===== src/rtl/fx_pkg.sv =====
// Purpose    : shared fixed-point types and constants for the mat_mult datapath (Q18.8, 27-bit).
// Latency    : n/a (package only).
// Backpressure: n/a.
// Contents   : FX_W/FX_FRAC widths, FX_MAX/FX_MIN saturation limits, fx_t, fxdiv_state_t,
//              and fx_mag(), the unsigned magnitude of a signed Q18.8 value.
package fx_pkg;

    localparam int FX_W    = 27;
    localparam int FX_FRAC = 8;

    typedef logic signed [FX_W-1:0] fx_t;

    localparam fx_t FX_MAX = 27'h3FFFFFF;
    localparam fx_t FX_MIN = 27'h4000000;

    typedef enum logic [1:0] {
        IDLE = 2'd0,
        CALC = 2'd1,
        FIX  = 2'd2,
        DONE = 2'd3
    } fxdiv_state_t;

    // Unsigned magnitude. The most negative value maps to 2^26, which an unsigned
    // FX_W-bit field still represents exactly, so no special case is needed.
    function automatic logic [FX_W-1:0] fx_mag(input fx_t v);
        logic [FX_W-1:0] m;
        m = v[FX_W-1] ? -v : v;
        return m;
    endfunction

endpackage


===== src/rtl/fx_sat_round.sv =====
// Purpose    : round (half away from zero), apply sign and saturate an unsigned quotient to Q18.8.
// Latency    : combinational.
// Backpressure: none; pure function of its inputs.
// Ports      : q        - unsigned quotient magnitude, RB extra LSBs below the result LSB
//              neg      - result sign (sign_a ^ sign_b)
//              a_neg    - dividend sign, selects the divide-by-zero rail
//              dz       - divisor was zero; forces the rail value, no overflow
//              result   - signed Q18.8 output
//              overflow - magnitude exceeded the representable range and was clamped
module fx_sat_round
    import fx_pkg::*;
#(
    parameter int QW = FX_W + FX_FRAC,
    parameter int RB = 1
) (
    input  logic [QW+RB-1:0] q,
    input  logic             neg,
    input  logic             a_neg,
    input  logic             dz,
    output fx_t              result,
    output logic             overflow
);

    // Positive results may reach 2^26-1, negative ones 2^26 (two's complement asymmetry).
    localparam logic [QW:0] POS_LIM = (QW+1)'((64'd1 << (FX_W-1)) - 64'd1);
    localparam logic [QW:0] NEG_LIM = (QW+1)'(64'd1 << (FX_W-1));

    logic [QW:0] mag;

    generate
        if (RB != 0) begin : g_round
            // The extra quotient bit is the 0.5-LSB bit; adding it to the truncated
            // magnitude rounds half up on the magnitude, i.e. away from zero once signed.
            assign mag = (QW+1)'(q[QW+RB-1:RB]) + (QW+1)'(q[0]);
        end else begin : g_trunc
            assign mag = {1'b0, q};
        end
    endgenerate

    always_comb begin
        result   = '0;
        overflow = 1'b0;
        if (dz) begin
            result = a_neg ? FX_MIN : FX_MAX;
        end else if (!neg) begin
            if (mag > POS_LIM) begin
                result   = FX_MAX;
                overflow = 1'b1;
            end else begin
                result = fx_t'(mag[FX_W-1:0]);
            end
        end else begin
            if (mag > NEG_LIM) begin
                result   = FX_MIN;
                overflow = 1'b1;
            end else begin
                // -2^26 wraps onto itself in FX_W bits, which is the correct encoding.
                result = fx_t'(-mag[FX_W-1:0]);
            end
        end
    end

endmodule


===== src/rtl/fx_div_27.sv =====
// Purpose    : iterative signed Q18.8 divider, result = (dataa << 8) / datab, restoring radix-2.
// Latency    : accept at edge T -> out_valid after edge T+ITER+2 (38 enabled cycles, 37 without rounding).
// Backpressure: single operation in flight; result/flags held in DONE until out_ready; en=0 freezes all.
// Ports      : clk, rst_n (async active-low), en (clock enable)
//              in_valid/in_ready, dataa/datab (Q18.8 dividend/divisor)
//              out_valid/out_ready, result (Q18.8), div_zero, overflow (qualified by out_valid)
// Config     : define FXDIV_ROUND_EN for round-half-away-from-zero (36 iterations);
//              undefined gives truncation toward zero (35 iterations).
module fx_div_27
    import fx_pkg::*;
(
    input  logic            clk,
    input  logic            rst_n,
    input  logic            en,
    input  logic            in_valid,
    output logic            in_ready,
    input  logic [FX_W-1:0] dataa,
    input  logic [FX_W-1:0] datab,
    output logic            out_valid,
    input  logic            out_ready,
    output logic [FX_W-1:0] result,
    output logic            div_zero,
    output logic            overflow
);

    localparam int W     = FX_W;
    localparam int FRAC  = FX_FRAC;
    localparam int QBITS = W + FRAC;
`ifdef FXDIV_ROUND_EN
    localparam int RB = 1;
`else
    localparam int RB = 0;
`endif
    localparam int ITER = QBITS + RB;
    localparam int CW   = $clog2(ITER + 1);
    localparam logic [CW-1:0] LAST = CW'(ITER);

    localparam logic [1:0] S_IDLE = IDLE;
    localparam logic [1:0] S_CALC = CALC;
    localparam logic [1:0] S_FIX  = FIX;
    localparam logic [1:0] S_DONE = DONE;

    logic [1:0]      state;
    logic [CW-1:0]   cnt;
    logic [W-1:0]    dvs;      // |datab|
    logic [W-1:0]    rem;      // partial remainder, always < dvs so W bits suffice
    logic [ITER-1:0] dq;       // dividend bits shift out the top, quotient bits shift in the bottom
    logic            neg_r;
    logic            a_neg_r;
    logic            dz_r;
    fx_t             result_r;
    logic            div_zero_r;
    logic            overflow_r;

    logic [W:0]      rem_sh;
    logic            ge;
    fx_t             sat_result;
    logic            sat_ovf;

    assign in_ready  = (state == S_IDLE) && en;
    assign out_valid = (state == S_DONE);
    assign result    = result_r;
    assign div_zero  = div_zero_r;
    assign overflow  = overflow_r;

    // With a zero divisor ge is always set; the quotient is garbage but the
    // FIX stage ignores it because dz_r selects the rail value.
    assign rem_sh = {rem, dq[ITER-1]};
    assign ge     = rem_sh >= {1'b0, dvs};

    fx_sat_round #(
        .QW (QBITS),
        .RB (RB)
    ) u_sat_round (
        .q        (dq),
        .neg      (neg_r),
        .a_neg    (a_neg_r),
        .dz       (dz_r),
        .result   (sat_result),
        .overflow (sat_ovf)
    );

    always_ff @(posedge clk or negedge rst_n) begin
        if (!rst_n) begin
            state      <= S_IDLE;
            cnt        <= '0;
            dvs        <= '0;
            rem        <= '0;
            dq         <= '0;
            neg_r      <= 1'b0;
            a_neg_r    <= 1'b0;
            dz_r       <= 1'b0;
            result_r   <= '0;
            div_zero_r <= 1'b0;
            overflow_r <= 1'b0;
        end else if (en) begin
            case (state)
                S_IDLE: begin
                    if (in_valid) begin
                        state   <= S_CALC;
                        cnt     <= '0;
                        rem     <= '0;
                        dvs     <= fx_mag(datab);
                        dq      <= {fx_mag(dataa), {(FRAC+RB){1'b0}}};
                        neg_r   <= dataa[W-1] ^ datab[W-1];
                        a_neg_r <= dataa[W-1];
                        dz_r    <= (datab == '0);
                    end
                end
                S_CALC: begin
                    // ITER iterations, then one more cycle to hand over to FIX so the
                    // latency stays fixed regardless of operand values.
                    if (cnt == LAST) begin
                        state <= S_FIX;
                    end else begin
                        rem <= ge ? W'(rem_sh - {1'b0, dvs}) : rem_sh[W-1:0];
                        dq  <= {dq[ITER-2:0], ge};
                        cnt <= cnt + CW'(1);
                    end
                end
                S_FIX: begin
                    result_r   <= sat_result;
                    div_zero_r <= dz_r;
                    overflow_r <= sat_ovf;
                    state      <= S_DONE;
                end
                S_DONE: begin
                    if (out_ready) begin
                        state <= S_IDLE;
                    end
                end
                default: state <= S_IDLE;
            endcase
        end
    end

endmodule


===== config.mk =====
export PLATFORM = asap7
export DESIGN_NAME = fx_div_27
export DESIGN_NICKNAME = d
export VERILOG_FILES = /design/src/rtl/fx_pkg.sv /design/src/rtl/fx_sat_round.sv /design/src/rtl/fx_div_27.sv
export SDC_FILE = /design/constraint.sdc
export NUM_CORES = 1
export LEC_CHECK = 0
export ABC_AREA = 1
export CORE_MARGIN = 1
export CORE_UTILIZATION = 33
export CORNER = TC
export DETAILED_ROUTE_END_ITERATION = 10
export DONT_BUFFER_PORTS = 1
export PLACE_DENSITY = 0.47
export REMOVE_ABC_BUFFERS = 1
export SLEW_MARGIN = 20
export SYNTH_ARGS = -nofsm -noshare
export SYNTH_HDL_FRONTEND = slang
export SYNTH_SLANG_ARGS = --single-unit

===== constraint.sdc =====
# times in ps, capacitances in fF
create_clock -name clk -period 590 [get_ports clk]
set_input_delay 118 -clock clk [delete_from_list [all_inputs] [get_ports clk]]
set_output_delay 118 -clock clk [all_outputs]
set_load 0.5 [all_outputs]

===== asap7_excerpts/config.mk =====
# From asap7/config.mk (excerpt)
# The design's config.mk overrides what is set with ?=.
export DONT_USE_CELLS          = *x1p*_ASAP7* *xp*_ASAP7*
export DONT_USE_CELLS          += SDF* ICG*
export IO_PLACER_H             ?= M4
export IO_PLACER_V             ?= M5
export MIN_ROUTING_LAYER       ?= M2
export MIN_CLK_ROUTING_LAYER   ?= M4
export MAX_ROUTING_LAYER       ?= M7

===== asap7_excerpts/tech.lef =====
# From asap7/lef/asap7_tech_1x_201209.lef (excerpt)
LAYER M2
  TYPE ROUTING ;
  DIRECTION HORIZONTAL ;
  WIDTH 0.018 ;
  PITCH 0.045 0.036 ;
END M2
LAYER M3
  TYPE ROUTING ;
  DIRECTION VERTICAL ;
  PITCH 0.036 ;
  WIDTH 0.018 ;
END M3
LAYER M4
  TYPE ROUTING ;
  DIRECTION HORIZONTAL ;
  PITCH 0.048 ;
  WIDTH 0.024 ;
END M4
LAYER M5
  TYPE ROUTING ;
  DIRECTION VERTICAL ;
  PITCH 0.048 ;
  WIDTH 0.024 ;
END M5
LAYER M6
  TYPE ROUTING ;
  DIRECTION HORIZONTAL ;
  PITCH 0.064 ;
  WIDTH 0.032 ;
END M6
LAYER M7
  TYPE ROUTING ;
  DIRECTION VERTICAL ;
  PITCH 0.064 ;
  WIDTH 0.032 ;
  TYPE ROUTING ;
  DIRECTION VERTICAL ;
END M7
# From asap7/lef/asap7sc7p5t_28_R_1x_220121a.lef (excerpt)
SITE asap7sc7p5t
  CLASS CORE ;
  SIZE 0.054 BY 0.270 ;
END asap7sc7p5t

===== asap7_excerpts/setRC.tcl =====
# From asap7/setRC.tcl (excerpt)
# kohm/um and fF/um, for estimates until the routed wires are extracted.
set_layer_rc -layer M2 -resistance 4.62311E-02 -capacitance 1.84542E-01
set_layer_rc -layer M3 -resistance 3.63251E-02 -capacitance 1.53955E-01
set_layer_rc -layer M4 -resistance 2.03083E-02 -capacitance 1.89434E-01
set_layer_rc -layer M5 -resistance 1.93005E-02 -capacitance 1.71593E-01
set_layer_rc -layer M6 -resistance 1.18619E-02 -capacitance 1.76146E-01
set_layer_rc -layer M7 -resistance 1.25311E-02 -capacitance 1.47030E-01
set_wire_rc -signal -resistance 3.23151E-02 -capacitance 1.73323E-01
set_wire_rc -clock -resistance 5.13971E-02 -capacitance 1.44549E-01

===== asap7_excerpts/cells.lib =====
/* Parts of the Liberty data used for synthesis and timing (excerpt, values as in the source).
   Cells: for some kinds of gate, the type with the most total area after synthesis of run 1. It
   also covers part of the worst setup path after synthesis of run 1. Some of that path's arcs have
   their delay table, in full. Units and nominal conditions, the same in each file, are given once.
   Everything else is left out. */
/* asap7/lib/NLDM/asap7sc7p5t_AO_RVT_TT_nldm_211120.lib.gz */
library (asap7sc7p5t_AO_RVT_TT_nldm_211120) {
  delay_model : table_lookup;
  capacitive_load_unit (1,ff);
  leakage_power_unit : "1pW";
  time_unit : "1ps";
  voltage_unit : "1V";
  nom_temperature : 25;
  nom_voltage : 0.7;
  operating_conditions (PVT_0P7V_25C) {
    process : 1;
    temperature : 25;
    voltage : 0.7;
  }
  lu_table_template (delay_template_7x7_x1) {
    variable_1 : input_net_transition;
    variable_2 : total_output_net_capacitance;
  }
  cell (AOI21x1_ASAP7_75t_R) {
    area : 0.11664;
    pin (Y) {
      direction : output;
      function : "(!A1 * !B) + (!A2 * !B)";
      timing () {
        related_pin : "A1";
        timing_sense : negative_unate;
        timing_type : combinational;
        cell_fall (delay_template_7x7_x1) {
          index_1 ("5, 10, 20, 40, 80, 160, 320");
          index_2 ("0.36, 0.72, 1.44, 2.88, 5.76, 11.52, 23.04");
          values ( \
            "6.9247, 8.00895, 10.1289, 14.2799, 22.5099, 38.838, 71.5147", \
            "8.50124, 9.59464, 11.6793, 15.8575, 24.0835, 40.409, 73.1227", \
            "10.8871, 12.3065, 14.8763, 19.2206, 27.3657, 43.7184, 76.4218", \
            "13.9507, 15.9235, 19.3821, 25.0564, 34.2292, 50.5157, 82.9706", \
            "17.9599, 20.5863, 25.2465, 32.6864, 45.0458, 64.0724, 96.4819", \
            "23.1879, 26.6457, 32.806, 42.8356, 59.5936, 84.6131, 123.871", \
            "29.6373, 34.2868, 42.3219, 55.9951, 78.002, 112.476, 164.129" \
          );
        }
      }
    }
    pin (A1) {
      direction : input;
      capacitance : 1.11252;
    }
    pin (A2) {
      direction : input;
      capacitance : 0.963289;
    }
    pin (B) {
      direction : input;
      capacitance : 1.13437;
    }
  }
}
/* asap7/lib/NLDM/asap7sc7p5t_OA_RVT_TT_nldm_211120.lib.gz */
library (asap7sc7p5t_OA_RVT_TT_nldm_211120) {
  lu_table_template (delay_template_7x7_x1) {
    variable_1 : input_net_transition;
    variable_2 : total_output_net_capacitance;
  }
  cell (OAI21x1_ASAP7_75t_R) {
    area : 0.11664;
    leakage_power () {
      value : 140.085;
    }
    pin (Y) {
      direction : output;
      function : "(!A1 * !A2) + (!B)";
      timing () {
        related_pin : "A2";
        timing_sense : negative_unate;
        timing_type : combinational;
        cell_rise (delay_template_7x7_x1) {
          index_1 ("5, 10, 20, 40, 80, 160, 320");
          index_2 ("0.72, 1.44, 2.88, 5.76, 11.52, 23.04, 46.08");
          values ( \
            "10.3322, 13.1683, 18.7966, 29.9517, 52.2451, 96.7766, 185.788", \
            "11.6909, 14.5349, 20.1832, 31.3675, 53.6559, 98.1501, 187.188", \
            "14.1583, 17.2087, 22.8561, 34.0502, 56.3046, 100.952, 189.98", \
            "17.7709, 21.4119, 27.9083, 39.3948, 61.8334, 106.403, 195.057", \
            "22.9054, 27.3503, 35.5232, 49.1045, 72.5953, 117.166, 206.036", \
            "29.9966, 36.0839, 46.4939, 63.1631, 91.4179, 138.746, 228.205", \
            "40.5997, 48.6266, 61.9226, 83.4973, 119.041, 175.968, 270.975" \
          );
        }
      }
    }
    pin (A1) {
      direction : input;
      capacitance : 1.1124;
    }
    pin (A2) {
      direction : input;
      capacitance : 0.952497;
    }
    pin (B) {
      direction : input;
      capacitance : 1.25069;
    }
  }
}
/* asap7/lib/NLDM/asap7sc7p5t_SEQ_RVT_TT_nldm_220123.lib */
library (asap7sc7p5t_SEQ_RVT_TT_nldm_220123) {
  cell (DFFASRHQNx1_ASAP7_75t_R) {
    area : 0.37908;
    leakage_power () {
      value : 288.555;
    }
    pin (QN) {
      direction : output;
      function : "IQN";
    }
    pin (CLK) {
      direction : input;
      capacitance : 0.462899;
    }
    pin (D) {
      direction : input;
      capacitance : 0.561679;
    }
    pin (RESETN) {
      direction : input;
      capacitance : 0.73979;
    }
    pin (SETN) {
      direction : input;
      capacitance : 1.07945;
    }
    ff (IQN,IQNN) {
      clear : "!SETN";
      clocked_on : "CLK";
      next_state : "!D";
      preset : "!RESETN";
    }
  }
}
/* asap7/lib/NLDM/asap7sc7p5t_SIMPLE_RVT_TT_nldm_211120.lib.gz */
library (asap7sc7p5t_SIMPLE_RVT_TT_nldm_211120) {
  lu_table_template (delay_template_7x7_x1) {
    variable_1 : input_net_transition;
    variable_2 : total_output_net_capacitance;
  }
  cell (NOR2x1_ASAP7_75t_R) {
    area : 0.08748;
    leakage_power () {
      value : 82.0628;
    }
    pin (Y) {
      direction : output;
      function : "(!A * !B)";
    }
    pin (A) {
      direction : input;
      capacitance : 1.00136;
    }
    pin (B) {
      direction : input;
      capacitance : 1.01718;
    }
  }
  cell (NOR3x1_ASAP7_75t_R) {
    area : 0.16038;
    pin (Y) {
      direction : output;
      function : "(!A * !B * !C)";
      timing () {
        related_pin : "C";
        timing_sense : negative_unate;
        timing_type : combinational;
        cell_fall (delay_template_7x7_x1) {
          index_1 ("5, 10, 20, 40, 80, 160, 320");
          index_2 ("0.72, 1.44, 2.88, 5.76, 11.52, 23.04, 46.08");
          values ( \
            "11.7411, 14.3339, 19.2922, 28.8843, 47.8116, 85.3838, 160.303", \
            "13.4164, 16.0082, 21.0258, 30.6595, 49.614, 87.1854, 162.123", \
            "16.862, 19.4781, 24.4035, 34.028, 52.8064, 90.4229, 165.378", \
            "22.7289, 25.9402, 31.5475, 41.219, 59.9413, 97.4665, 172.352", \
            "30.9844, 35.3639, 42.6859, 54.9793, 74.7082, 112.016, 186.539", \
            "42.6988, 48.478, 58.1734, 74.6701, 100.455, 141.363, 215.753", \
            "59.802, 67.2251, 80.3702, 102.63, 137.595, 191.352, 274.536" \
          );
        }
      }
    }
    pin (A) {
      direction : input;
      capacitance : 1.31584;
    }
    pin (B) {
      direction : input;
      capacitance : 1.27821;
    }
    pin (C) {
      direction : input;
      capacitance : 1.2352;
    }
  }
}

The excerpt's cells in the synthesized netlist of run 1

Cells by type:

| library cell     | number | area (um^2) |
|---|---|---|
| DFFASRHQNx1      | 129    | 48.901 |
| OAI21x1          | 124    | 14.463 |
| NOR2x1           | 157    | 13.734 |
| AOI21x1          | 96     | 11.197 |
| NOR3x1           | 12     | 1.925 |
| other types (31) | 819    | 74.825 |
| total            | 1337   | 165.046 |

Slew, load and delay along the worst setup path after synthesis of run 1

OpenSTA, ideal clock, no wires.

Kind: register -> register
Launch clock arrival: 0.0 ps

Arcs:

| library cell | arc       | edge in and out | slew at the input (ps) | output load (fF) | cell delay (ps) | output arrival (ps) |
|---|---|---|---|---|---|---|
| DFFASRHQNx1  | CLK -> QN | rise -> rise    | 0.0                    | 3.39             | 65.8            | 65.8 |
| INVx1        | A -> Y    | rise -> fall    | 43.5                   | 4.29             | 30.6            | 96.4 |
| NOR2x1       | B -> Y    | fall -> rise    | 36.9                   | 1.49             | 20.0            | 116.4 |
| FAx1         | CI -> CON | rise -> fall    | 24.7                   | 2.12             | 28.7            | 145.1 |
| NAND3x1      | C -> Y    | fall -> rise    | 47.9                   | 3.81             | 42.7            | 187.8 |
| AOI21x1      | A1 -> Y   | rise -> fall    | 51.8                   | 2.11             | 24.0            | 211.8 |
| OAI21x1      | A1 -> Y   | fall -> rise    | 27.7                   | 3.01             | 26.7            | 238.5 |
| OAI21x1      | A1 -> Y   | rise -> fall    | 36.1                   | 7.43             | 34.4            | 272.9 |
| INVx4        | A -> Y    | fall -> rise    | 51.1                   | 4.72             | 20.1            | 293.0 |
| BUFx6f       | A -> Y    | rise -> rise    | 23.1                   | 10.17            | 26.2            | 319.1 |
| NOR3x1       | C -> Y    | rise -> fall    | 19.4                   | 0.95             | 17.5            | 336.6 |
| OAI21x1      | A2 -> Y   | fall -> rise    | 18.4                   | 0.56             | 13.1            | 349.7 |

Arrival: 349.7 ps
Data required time: 566.7 ps
Slack: 217.0 ps

==> results of run 1 <==
-- layout make-up --
type | count | area (sq um) | share of cell area
multi-input cells | 962 | 103 | 0.574
flip-flops and latches | 129 | 48.9 | 0.272
inverters | 190 | 8.40 | 0.0467
clock buffers | 23 | 6.31 | 0.0351
tie cells | 129 | 5.64 | 0.0314
well taps | 164 | 4.78 | 0.0266
repair buffers | 12 | 1.52 | 0.00844
clock inverters | 9 | 1.05 | 0.00584
-- critical path: cells and delay by family, from the launching register on --
family | cells | cell delay, ps
AO/OA/AOI/OAI | 3 | 49
flip-flops | 1 | 70
AND/OR/NAND/NOR | 6 | 218
buffers and inverters | 1 | 59
-- flip-flops by register name (all words and copies together) (netlist names) --
register  cells
dq           35
dvs          27
rem          27
result       27
cnt           6
state         2
a_neg_r       1
div_zero      1
dz_r          1
neg_r         1
overflow      1
-- per-layer routing --
metal  global-route usage  up-vias  routed length [microns]
M1                      -     4405                        -
M2                  0.211     6553                     1790
M3                  0.138      434                     1640
M4                 0.0260       63                      264
M5                 0.0217        0                      112
M6                      0        0                        0
M7                      0        -                        0
-- cell usage after synthesis (13+ instances only) --
cell         count  area [sq um]
XOR2x2          79          12.7
OR3x1           18          1.57
AND2x2          36          3.15
XNOR2x2         24          3.85
DFFASRHQNx1    129          48.9
INVx1          187          8.18
NOR2x1         157          13.7
AO21x1         119          10.4
OAI21x1        124          14.5
OAI22x1         13          1.90
AND3x1          26          2.27
AOI21x1         96          11.2
OA21x2          54          5.51
NAND2x1        143          12.5
AO22x1          13          1.71
BUFx2           43          3.13
-- report_power, final --
| part | switching, mW | internal [mW] | total (mW) |
|---|---|---|---|
| Clock | 0.134 | 0.232 | 0.366 |
| Sequential | 0.142 | 0.421 | 0.563 |
| Combinational | 0.939 | 0.675 | 1.61 |
| Total | 1.21 | 1.33 | 2.54 |
-- logic make-up after synthesis --
| logic type | after synthesis |
|---|---|
| buffers and inverters | 245 |
| DFF | 129 |
| AOI/OAI and AO/OA | 427 |
| xor gates and xnor gates | 105 |
| other | 1 |
| and+or+nand+nor | 429 |
| adders and majority gates | 1 |
-- worst min-delay path by stage --
stage / start / endpoint / cells past startpoint
CTS: rst_n / dvs[12]$_DFFE_PN0P_ / 0
global placement: cnt[4]$_DFFE_PN0P_ / cnt[4]$_DFFE_PN0P_ / 1
global route: rst_n / dvs[10]$_DFFE_PN0P_ / 0
floorplan: overflow$_DFFE_PN0P_ / overflow$_DFFE_PN0P_ / 1
finish: rst_n / dvs[10]$_DFFE_PN0P_ / 0
detailed placement: cnt[4]$_DFFE_PN0P_ / cnt[4]$_DFFE_PN0P_ / 1
==> run summary, run 1 <==
Worst setup margin -> 165 ps
Actual slew at the worst max-slew pin -> 211 ps
Drt total wl -> 3800 microns
DRT Pass-1 Iters -> 3
Tmin final -> 425 ps
Skew final -> 10.9 ps
Placed cells -> 1585
Hold_buf cts -> 0
Worst-path cell chain -> NAND2x1, NOR2x1, AND3x1, AND3x1, AND2x2, AOI21x1, NOR2x1, BUFx3, AOI21x1, OAI21x1
Asr flop ratio synth -> 1.00
CP startpoint -> dq[0]$_DFFE_PN0P_
Global-route usage over all layers -> 0.0801
Clock Sinks -> 129
Static Leak -> 120 nW
Die Wd -> 24.4 microns
RSZ-0062 raised after global routing -> no
Number of DRC violations after detailed-routing iteration 0 -> 170
Clock Path Buffers -> 2
Slew margin rel. -> 0.342
Crit end category -> flip-flop
Cells after Synth -> 1337
Most frequent cells in the layout -> INVx1, NOR2x1, NAND2x1
Worst Path Arrival -> 481 ps
Non-Filler Instances -> 1618
Period utilisation layout -> 0.720
Final Instance Area -> 180 sq um
Worst R2R End -> result[25]$_DFFE_PN0P_
Area after DPL -> 172 sq um
Cell Area, Synth -> 165 sq um
Num rows -> 82
FF-to-FF path depth -> 10
Synth cell types -> 36
Max VDD drop -> 4.67 mV
Register-to-Register Setup Slack -> 165 ps
# port buffers -> 0
Utilization after layout -> 0.364
DIE AREA -> 594 sq um
First-pass GRT wire length -> 5850 microns
Critical Path Max Stage Delay -> 80 ps
Largest family of logic cells by synthesized area -> compound AO/OA/AOI/OAI gates
Grt ovf -> 0
TNS Setup -> 0 ps
Worst-Skew Late Latency -> 85 ps
Critical Path Sink -> result[25]$_DFFE_PN0P_
DRC -> 0
Clock slew at reported path FFs -> 13 ps
Post-synthesis average cell area -> 0.123 sq um
Status -> completed
Post-synthesis sequential area ratio -> 0.296
Reg2reg start -> dq[0]$_DFFE_PN0P_
P per Cell Area -> 14100 nW/um^2
Type of the most critical hold path -> in2async
Fin. Hold Viols -> 0
Primary FF master, synth -> DFFASRHQNx1
H-tree depth -> 4
Required time worst endpoint -> 646 ps
# diodes -> 0
Hold_ws -> 8.24 ps
Crit Path Category -> reg2reg
Fmax -> 2.35 GHz
Share of layout cells above drive strength 1 -> 0.175
Vias in the first global route -> 10450
Starting density of the core -> 0.334
# setup viols final -> 0
Post-DR wirelength/cell -> 2.35 microns
DP HPWL -> 2800 microns
Adder-cell share of the synthesized area -> 0.00124
Routability cong. -> 0.568
Die H -> 24.4 microns
FILL cells -> 2585
CTS Buf Count -> 17
Total Power -> 2.54 mW
Slowest cell on crit path -> NOR2x1
Post-CTS Resized -> 0
Largest net degree at the start of global routing -> 130
Max-cap violations -> 0
Core Box Area -> 494 sq um
CTS tree -> done
Warnings from Yosys -> 1
Post-CTS setup buffer count -> 0
Vias/cell -> 7.08
Post-route ant nets -> 0
Most common cell after layout, fill and taps aside -> INVx1
Root buffer cell -> BUFx8
#FFs+latches synth -> 129
IO Pins -> 90
Layout area overhead -> 8.90%
Simple-Gate Fraction of Synth Area -> 0.241
Pre-CTS setup slack -> 172 ps
XOR/XNOR share of the synthesized area -> 0.102
Post-synthesis compound-gate area fraction -> 0.280
Critical path launch point type -> flip-flop
CP Max Fanout -> 15
DR vias -> 11455
Nets -> 1501
Final Max Tran Viols -> 0
Power figures use the tool's default switching activity.
==> run 2, diff against run 1 <==
Settings changed: PLACE_DENSITY 0.47 to 0.49.
Clock period 590 ps to 374 ps, I/O delays scaled along.
==> run summary, run 2 (synthesis results as in run 1) <==
Largest net degree at the start of global routing -> 130 (unchanged)
# diodes -> 0 (unchanged)
Max reg flops -> 35 (unchanged)
Switching power -> 1.94 mW (was 1.21 mW)
RSZ-0062 raised after global routing -> no (unchanged)
Nets -> 1544 (was 1501)
Vias in the first global route -> 10623 (was 10450)
Seq pwr share -> 0.206 (was 0.221)
Worst Path Arrival -> 415 ps (was 481 ps)
Die H -> 24.4 microns (unchanged)
Largest register by flop count -> dq (unchanged)
# port buffers -> 0 (unchanged)
Register Area -> 48.9 sq um (unchanged)
Crit Path Category -> reg2reg (unchanged)
Max VDD drop -> 5.15 mV (was 4.67 mV)
Max-cap violations -> 0 (unchanged)
Routability cong. -> 0.559 (was 0.568)
P per Cell Area -> 22200 nW/um^2 (was 14100 nW/um^2)
First-pass GRT wire length -> 5800 microns (was 5850 microns)
Total Power -> 4.09 mW (was 2.54 mW)
CP dominant cell by count -> OAI21x1
Grt ovf -> 0 (unchanged)
Die Wd -> 24.4 microns (unchanged)
Actual slew at the worst max-slew pin -> 138 ps (was 211 ps)
Number of DRC violations after detailed-routing iteration 0 -> 175 (was 170)
Critical Path Max Stage Delay -> 78 ps (was 80 ps)
Post-DR wirelength/cell -> 2.25 microns (was 2.35 microns)
DRT Pass-1 Iters -> 3 (unchanged)
DRC -> 0 (unchanged)
Area of the multi-input gates -> 103 sq um (about the same)
Root buffer cell -> BUFx8 (unchanged)
TNS Setup -> 0 ps (unchanged)
Sw Share -> 0.474 (was 0.478)
Fmax -> 2.79 GHz (was 2.35 GHz)
Vias/cell -> 6.94 (was 7.08)
Clock Sinks -> 129 (unchanged)
Drt total wl -> 3730 microns (was 3800 microns)
Period utilisation layout -> 0.958 (was 0.720)
CTS Buf Count -> 17 (unchanged)
Skew final -> 6.52 ps (was 10.9 ps)
Core Box Area -> 494 sq um (unchanged)
Global-route usage over all layers -> 0.0780 (was 0.0801)
Fin. Hold Viols -> 0 (unchanged)
Crit end category -> flip-flop (unchanged)
Worst-path cell chain -> XOR2x2, NOR2x1, AOI21x1, NAND2x1, OAI21x1, OAI21x1, INVx5, AO21x1, OAI21x1 (was NAND2x1, NOR2x1, AND3x1, AND3x1, AND2x2, AOI21x1, NOR2x1, BUFx3, AOI21x1, OAI21x1)
Starting density of the core -> 0.334 (unchanged)
Worst-Skew Late Latency -> 80 ps (was 85 ps)
H-tree depth -> 4 (unchanged)
Static Leak -> 127 nW (was 120 nW)
Clock Path Buffers -> 2 (unchanged)
Post-route ant nets -> 0 (unchanged)
Placed cells -> 1625 (was 1585)
Worst Hold Launch -> dataa[24]
Clock slew at reported path FFs -> 13 ps (about the same)
DP HPWL -> 2870 microns (was 2800 microns)
IO Pins -> 90 (unchanged)
Reg2reg start -> dvs[10]$_DFFE_PN0P_ (was dq[0]$_DFFE_PN0P_)
FILL cells -> 2557 (was 2585)
Type of the most critical hold path -> in2reg (was in2async)
Slowest cell on crit path -> DFFASRHQNx1 (was NOR2x1)
Critical path launch point type -> flip-flop (unchanged)
Layout area overhead -> 11.4% (was 8.90%)
Most frequent cells in the layout -> INVx1, NOR2x1, NAND2x1 (unchanged)
Clock power share -> 0.139 (was 0.144)
DIE AREA -> 594 sq um (unchanged)
P_int -> 2.15 mW (was 1.33 mW)
Status -> completed (unchanged)
Endpoint, Worst Hold -> dq[34]$_DFFE_PN0P_
FF-to-FF path depth -> 9 (was 10)
DR vias -> 11520 (was 11455)
Register-to-Register Setup Slack -> 16 ps (was 165 ps)
Most common cell after layout, fill and taps aside -> INVx1 (unchanged)
Final Max Tran Viols -> 0 (unchanged)
CP Max Fanout -> 32 (was 15)
CTS tree -> done (unchanged)
Logic pwr share -> 0.655 (was 0.635)
Hold depth -> 2
Worst R2R End -> rem[23]$_DFFE_PN0P_ (was result[25]$_DFFE_PN0P_)
Tmin final -> 358 ps (was 425 ps)
Slew margin rel. -> 0.570 (was 0.342)
Num rows -> 82 (unchanged)
Required time worst endpoint -> 431 ps (was 646 ps)
Non-Filler Instances -> 1661 (was 1618)
Share of layout cells above drive strength 1 -> 0.200 (was 0.175)
# setup viols final -> 0 (unchanged)
-- run 2: cell count changes in the layout (fill, tap and decap cells not counted) --
cell / previous run / this run
BUFx10: 2 / 1
BUFx3: 9 / 44
BUFx4f: 0 / 1
BUFx6f: 2 / 7
INVx3: 2 / 3
INVx4: 4 / 1
INVx5: 2 / 3
INVx6: 1 / 5
NOR3x1: 12 / 11
NOR3x2: 0 / 1
-- run 2: power by group through the flow --
stage	Sequential (mW)	Clock, mW	Combinational [mW]
2_1_floorplan	0.865	0	2.28
3_3_place_gp	0.853	0	2.66
3_5_place_dp	0.851	0	2.67
4_1_cts	0.845	0.579	2.69
5_1_grt	0.860	0.594	2.83
6_report	0.842	0.569	2.68
-- run 2: through the flow --
step                hold slack, ps   util  cell area, sq um  worst slack, ps
finish                        5.79  0.373               184             15.6
detailed placement            58.3  0.356               176             11.9
CTS                          0.268  0.371               183             12.6
global placement              58.4  0.356               176             20.4
floorplan                     53.6      -               166             -182
global route                  2.20  0.373               184            0.836
-- run 2: worst max path at each step --
stage,cells past startpoint,startpoint,to
after global routing,12,rem[16]$_DFFE_PN0P_,rem[24]$_DFFE_PN0P_
after CTS,11,dvs[18]$_DFFE_PN0P_,rem[24]$_DFFE_PN0P_
after floorplan,7,cnt[0]$_DFFE_PN0P_,cnt[0]$_DFFE_PN0P_
after detailed placement,10,dvs[18]$_DFFE_PN0P_,rem[21]$_DFFE_PN0P_
final,9,dvs[10]$_DFFE_PN0P_,rem[23]$_DFFE_PN0P_
after global placement,10,dvs[12]$_DFFE_PN0P_,rem[14]$_DFFE_PN0P_
-- run 2: repair_timing --
item,4_1_cts,5_1_grt
setup buffers,0,1
endpoints found under the hold margin,129,1
hold buffers,1,1
setup endpoints to repair,0,4
-- run 2: final cells by class --
| cell class | count | area share |
|---|---|---|
| repair buffers | 55 | 0.0308 |
| clock inverters | 12 | 0.00769 |
| tie cells | 129 | 0.0307 |
| flip-flops and latches | 129 | 0.266 |
| clock buffers | 20 | 0.0319 |
| inverters | 190 | 0.0457 |
| multi-input cells | 962 | 0.561 |
| well taps | 164 | 0.0260 |
-- run 2: routing by layer --
metal	track usage	up-vias	wire length (microns)
M4	0.0196	64	222
M2	0.200	6551	1720
M5	0.0189	0	92
M6	0	0	0
M3	0.144	416	1700
M1	-	4489	-
M7	0	-	0
-- run 2: worst max-delay path: cells and delay by family, from the launching register on --
| kind | cells | cell delay, ps |
|---|---|---|
| AND/OR/NAND/NOR | 2 | 41 |
| buffers and inverters | 1 | 37 |
| XOR/XNOR | 1 | 42 |
| AO/OA/AOI/OAI | 5 | 129 |
| flip-flops | 1 | 78 |
==> run 3, diff against run 2 <==
Settings changed: CORE_UTILIZATION 33 to 45, MAX_ROUTING_LAYER set to M5, PLACE_DENSITY 0.49 to 0.62.
==> run summary, run 3 (synthesis results as in run 1) <==
Placed cells -> 1597 (was 1625)
Required time worst endpoint -> 439 ps (was 431 ps)
P per Cell Area -> 21600 nW/um^2 (was 22200 nW/um^2)
Max-cap violations -> 0 (unchanged)
Buffer and inverter count on the worst path -> 2 (was 1)
Crit end category -> flip-flop (unchanged)
Largest net degree at the start of global routing -> 130 (unchanged)
CP startpoint -> rem[15]$_DFFE_PN0P_ (was dvs[10]$_DFFE_PN0P_)
Post-CTS setup buffer count -> 0 (unchanged)
# setup viols final -> 0 (unchanged)
M3 wire len -> 1690 microns (was 1700 microns)
Worst-Skew Late Latency -> 88 ps (was 80 ps)
Actual slew at the worst max-slew pin -> 153 ps (was 138 ps)
Tmin final -> 362 ps (was 358 ps)
Critical Path Max Stage Delay -> 76 ps (was 78 ps)
Status -> completed (unchanged)
P_int -> 2.04 mW (was 2.15 mW)
Starting density of the core -> 0.457 (was 0.334)
Slew margin rel. -> 0.523 (was 0.570)
Non-Filler Instances -> 1649 (was 1661)
CTS Buf Count -> 17 (unchanged)
Crit Path Category -> reg2reg (unchanged)
Worst-path cell chain -> XNOR2x1, INVx1, NOR2x2, NAND2x2, NOR2x1, NAND2x1, OAI21x1, BUFx6f, AO21x1, OAI21x1 (was XOR2x2, NOR2x1, AOI21x1, NAND2x1, OAI21x1, OAI21x1, INVx5, AO21x1, OAI21x1)
# port buffers -> 0 (unchanged)
Die Wd -> 21.2 microns (was 24.4 microns)
RSZ-0062 raised after global routing -> no (unchanged)
H-tree depth -> 4 (unchanged)
Logic pwr share -> 0.681 (was 0.655)
Static Leak -> 125 nW (was 127 nW)
Type of the most critical hold path -> in2reg (unchanged)
IO Pins -> 90 (unchanged)
Drt total wl -> 3560 microns (was 3730 microns)
Reg2reg start -> rem[15]$_DFFE_PN0P_ (was dvs[10]$_DFFE_PN0P_)
Period utilisation layout -> 0.968 (was 0.958)
Slowest cell on crit path -> DFFASRHQNx1 (unchanged)
Switching power -> 1.90 mW (was 1.94 mW)
Global-route usage over all layers -> 0.127 (was 0.0780)
Max VDD drop -> 6.09 mV (was 5.15 mV)
M4 wire length -> 313 microns (was 222 microns)
CP dominant cell by count -> OAI21x1 (unchanged)
Fmax -> 2.76 GHz (was 2.79 GHz)
Clock slew at reported path FFs -> 18 ps (was 13 ps)
Die H -> 21.2 microns (was 24.4 microns)
Number of DRC violations after detailed-routing iteration 0 -> 206 (was 175)
CTS tree -> done (unchanged)
DR vias -> 11864 (was 11520)
Worst Hold Launch -> dataa[7] (was dataa[24])
Layout area overhead -> 10.4% (was 11.4%)
Max reg flops -> 35 (unchanged)
Vias/cell -> 7.19 (was 6.94)
Share of layout cells above drive strength 1 -> 0.205 (was 0.200)
DIE AREA -> 447 sq um (was 594 sq um)
Fin. Hold Viols -> 0 (unchanged)
Clock Sinks -> 129 (unchanged)
Largest register by flop count -> dq (unchanged)
WL M2 -> 1440 microns (was 1720 microns)
Core Box Area -> 361 sq um (was 494 sq um)
Root buffer cell -> BUFx4 (was BUFx8)
DRT Pass-1 Iters -> 4 (was 3)
# diodes -> 0 (unchanged)
Num rows -> 70 (was 82)
Clock power share -> 0.107 (was 0.139)
Most frequent cells in the layout -> INVx1, NOR2x1, NAND2x1 (unchanged)
Post-DR wirelength/cell -> 2.16 microns (was 2.25 microns)
Grt ovf -> 0 (unchanged)
Most common cell after layout, fill and taps aside -> INVx1 (unchanged)
Final Max Tran Viols -> 0 (unchanged)
Worst Path Arrival -> 427 ps (was 415 ps)
Seq pwr share -> 0.212 (was 0.206)
Clock Path Buffers -> 2 (unchanged)
First-pass GRT wire length -> 5640 microns (was 5800 microns)
Post-route ant nets -> 0 (unchanged)
Utilization after layout -> 0.504 (was 0.373)
DP HPWL -> 2680 microns (was 2870 microns)
Sw Share -> 0.483 (was 0.474)
CP delay by family, top -> simple AND/OR/NAND/NOR gates (was compound AO/OA/AOI/OAI gates)
Routability cong. -> 0.650 (was 0.559)
CP Max Fanout -> 17 (was 32)
DRC -> 0 (unchanged)
Nets -> 1556 (was 1544)
Vias in the first global route -> 10803 (was 10623)
Critical path launch point type -> flip-flop (unchanged)
Skew final -> 6.91 ps (was 6.52 ps)
run 3: area by class of cell:
class / instances / area [sq um]
Clock buffer: 21 / 4.02
Tap cell: 140 / 4.08
Multi-Input combinational cell: 962 / 103
Inverter: 190 / 8.41
Clock inverter: 11 / 0.948
Timing Repair Buffer: 67 / 7.10
Fill cell: 1999 / 179
Tie cell: 129 / 5.64
Sequential cell: 129 / 48.9
run 3: final timing paths:
kind / to / slack [ps] / cells past startpoint
setup / recovery: rem[2]$_DFFE_PN0P_ / 12 / 10
hold reg to reg: overflow$_DFFE_PN0P_ / 59 / 1
min in group asynchronous: dvs[14]$_DFFE_PN0P_ / 7 / 2
max in group asynchronous: dq[22]$_DFFE_PN0P_ / 271 / 3
setup reg to reg: rem[2]$_DFFE_PN0P_ / 12 / 10
hold / removal: dq[15]$_DFFE_PN0P_ / 5 / 3
run 3: what timing repair did:
item,CTS,global route
hold buffers,16,2
hold endpoints to repair,140,4
setup endpoints to repair,0,8
run 3: through the flow:
stage	setup TNS, ps	area [sq um]	hold slack, ps	power [mW]	worst slack (ps)
after global placement	0	175	57.7	3.50	18.8
after global routing	0	182	0.172	4.11	1.53
final	0	182	5.24	3.94	12.0
after detailed placement	0	175	59.6	3.52	10.7
after CTS	0	181	0.174	3.95	11.7
after floorplan	-10801	166	53.6	3.15	-182
run 3: layer usage:
layer  global-route usage  up-vias  part of all wire
M3                  0.189      574              0.48
M4                 0.0245       80             0.088
M2                  0.237     6696              0.40
M1                      -     4514                 -
M7                      -        -                 0
M6                      -        0                 0
M5                 0.0271        0             0.033
run 3: power by group through the flow:
stage	logic (mW)	registers [mW]	clock network [mW]
6_report	2.68	0.836	0.421
5_1_grt	2.82	0.852	0.440
4_1_cts	2.69	0.838	0.426
3_5_place_dp	2.67	0.845	0
3_3_place_gp	2.66	0.845	0
2_1_floorplan	2.28	0.865	0
run 3: worst register-to-register path: stages (launching register included):
cell	delay [ps]
DFFASRHQNx1	76
XNOR2x1	37
INVx1	29
NOR2x2	26
NAND2x2	22
NOR2x1	19
NAND2x1	18
OAI21x1	23
BUFx6f	32
AO21x1	47
OAI21x1	13
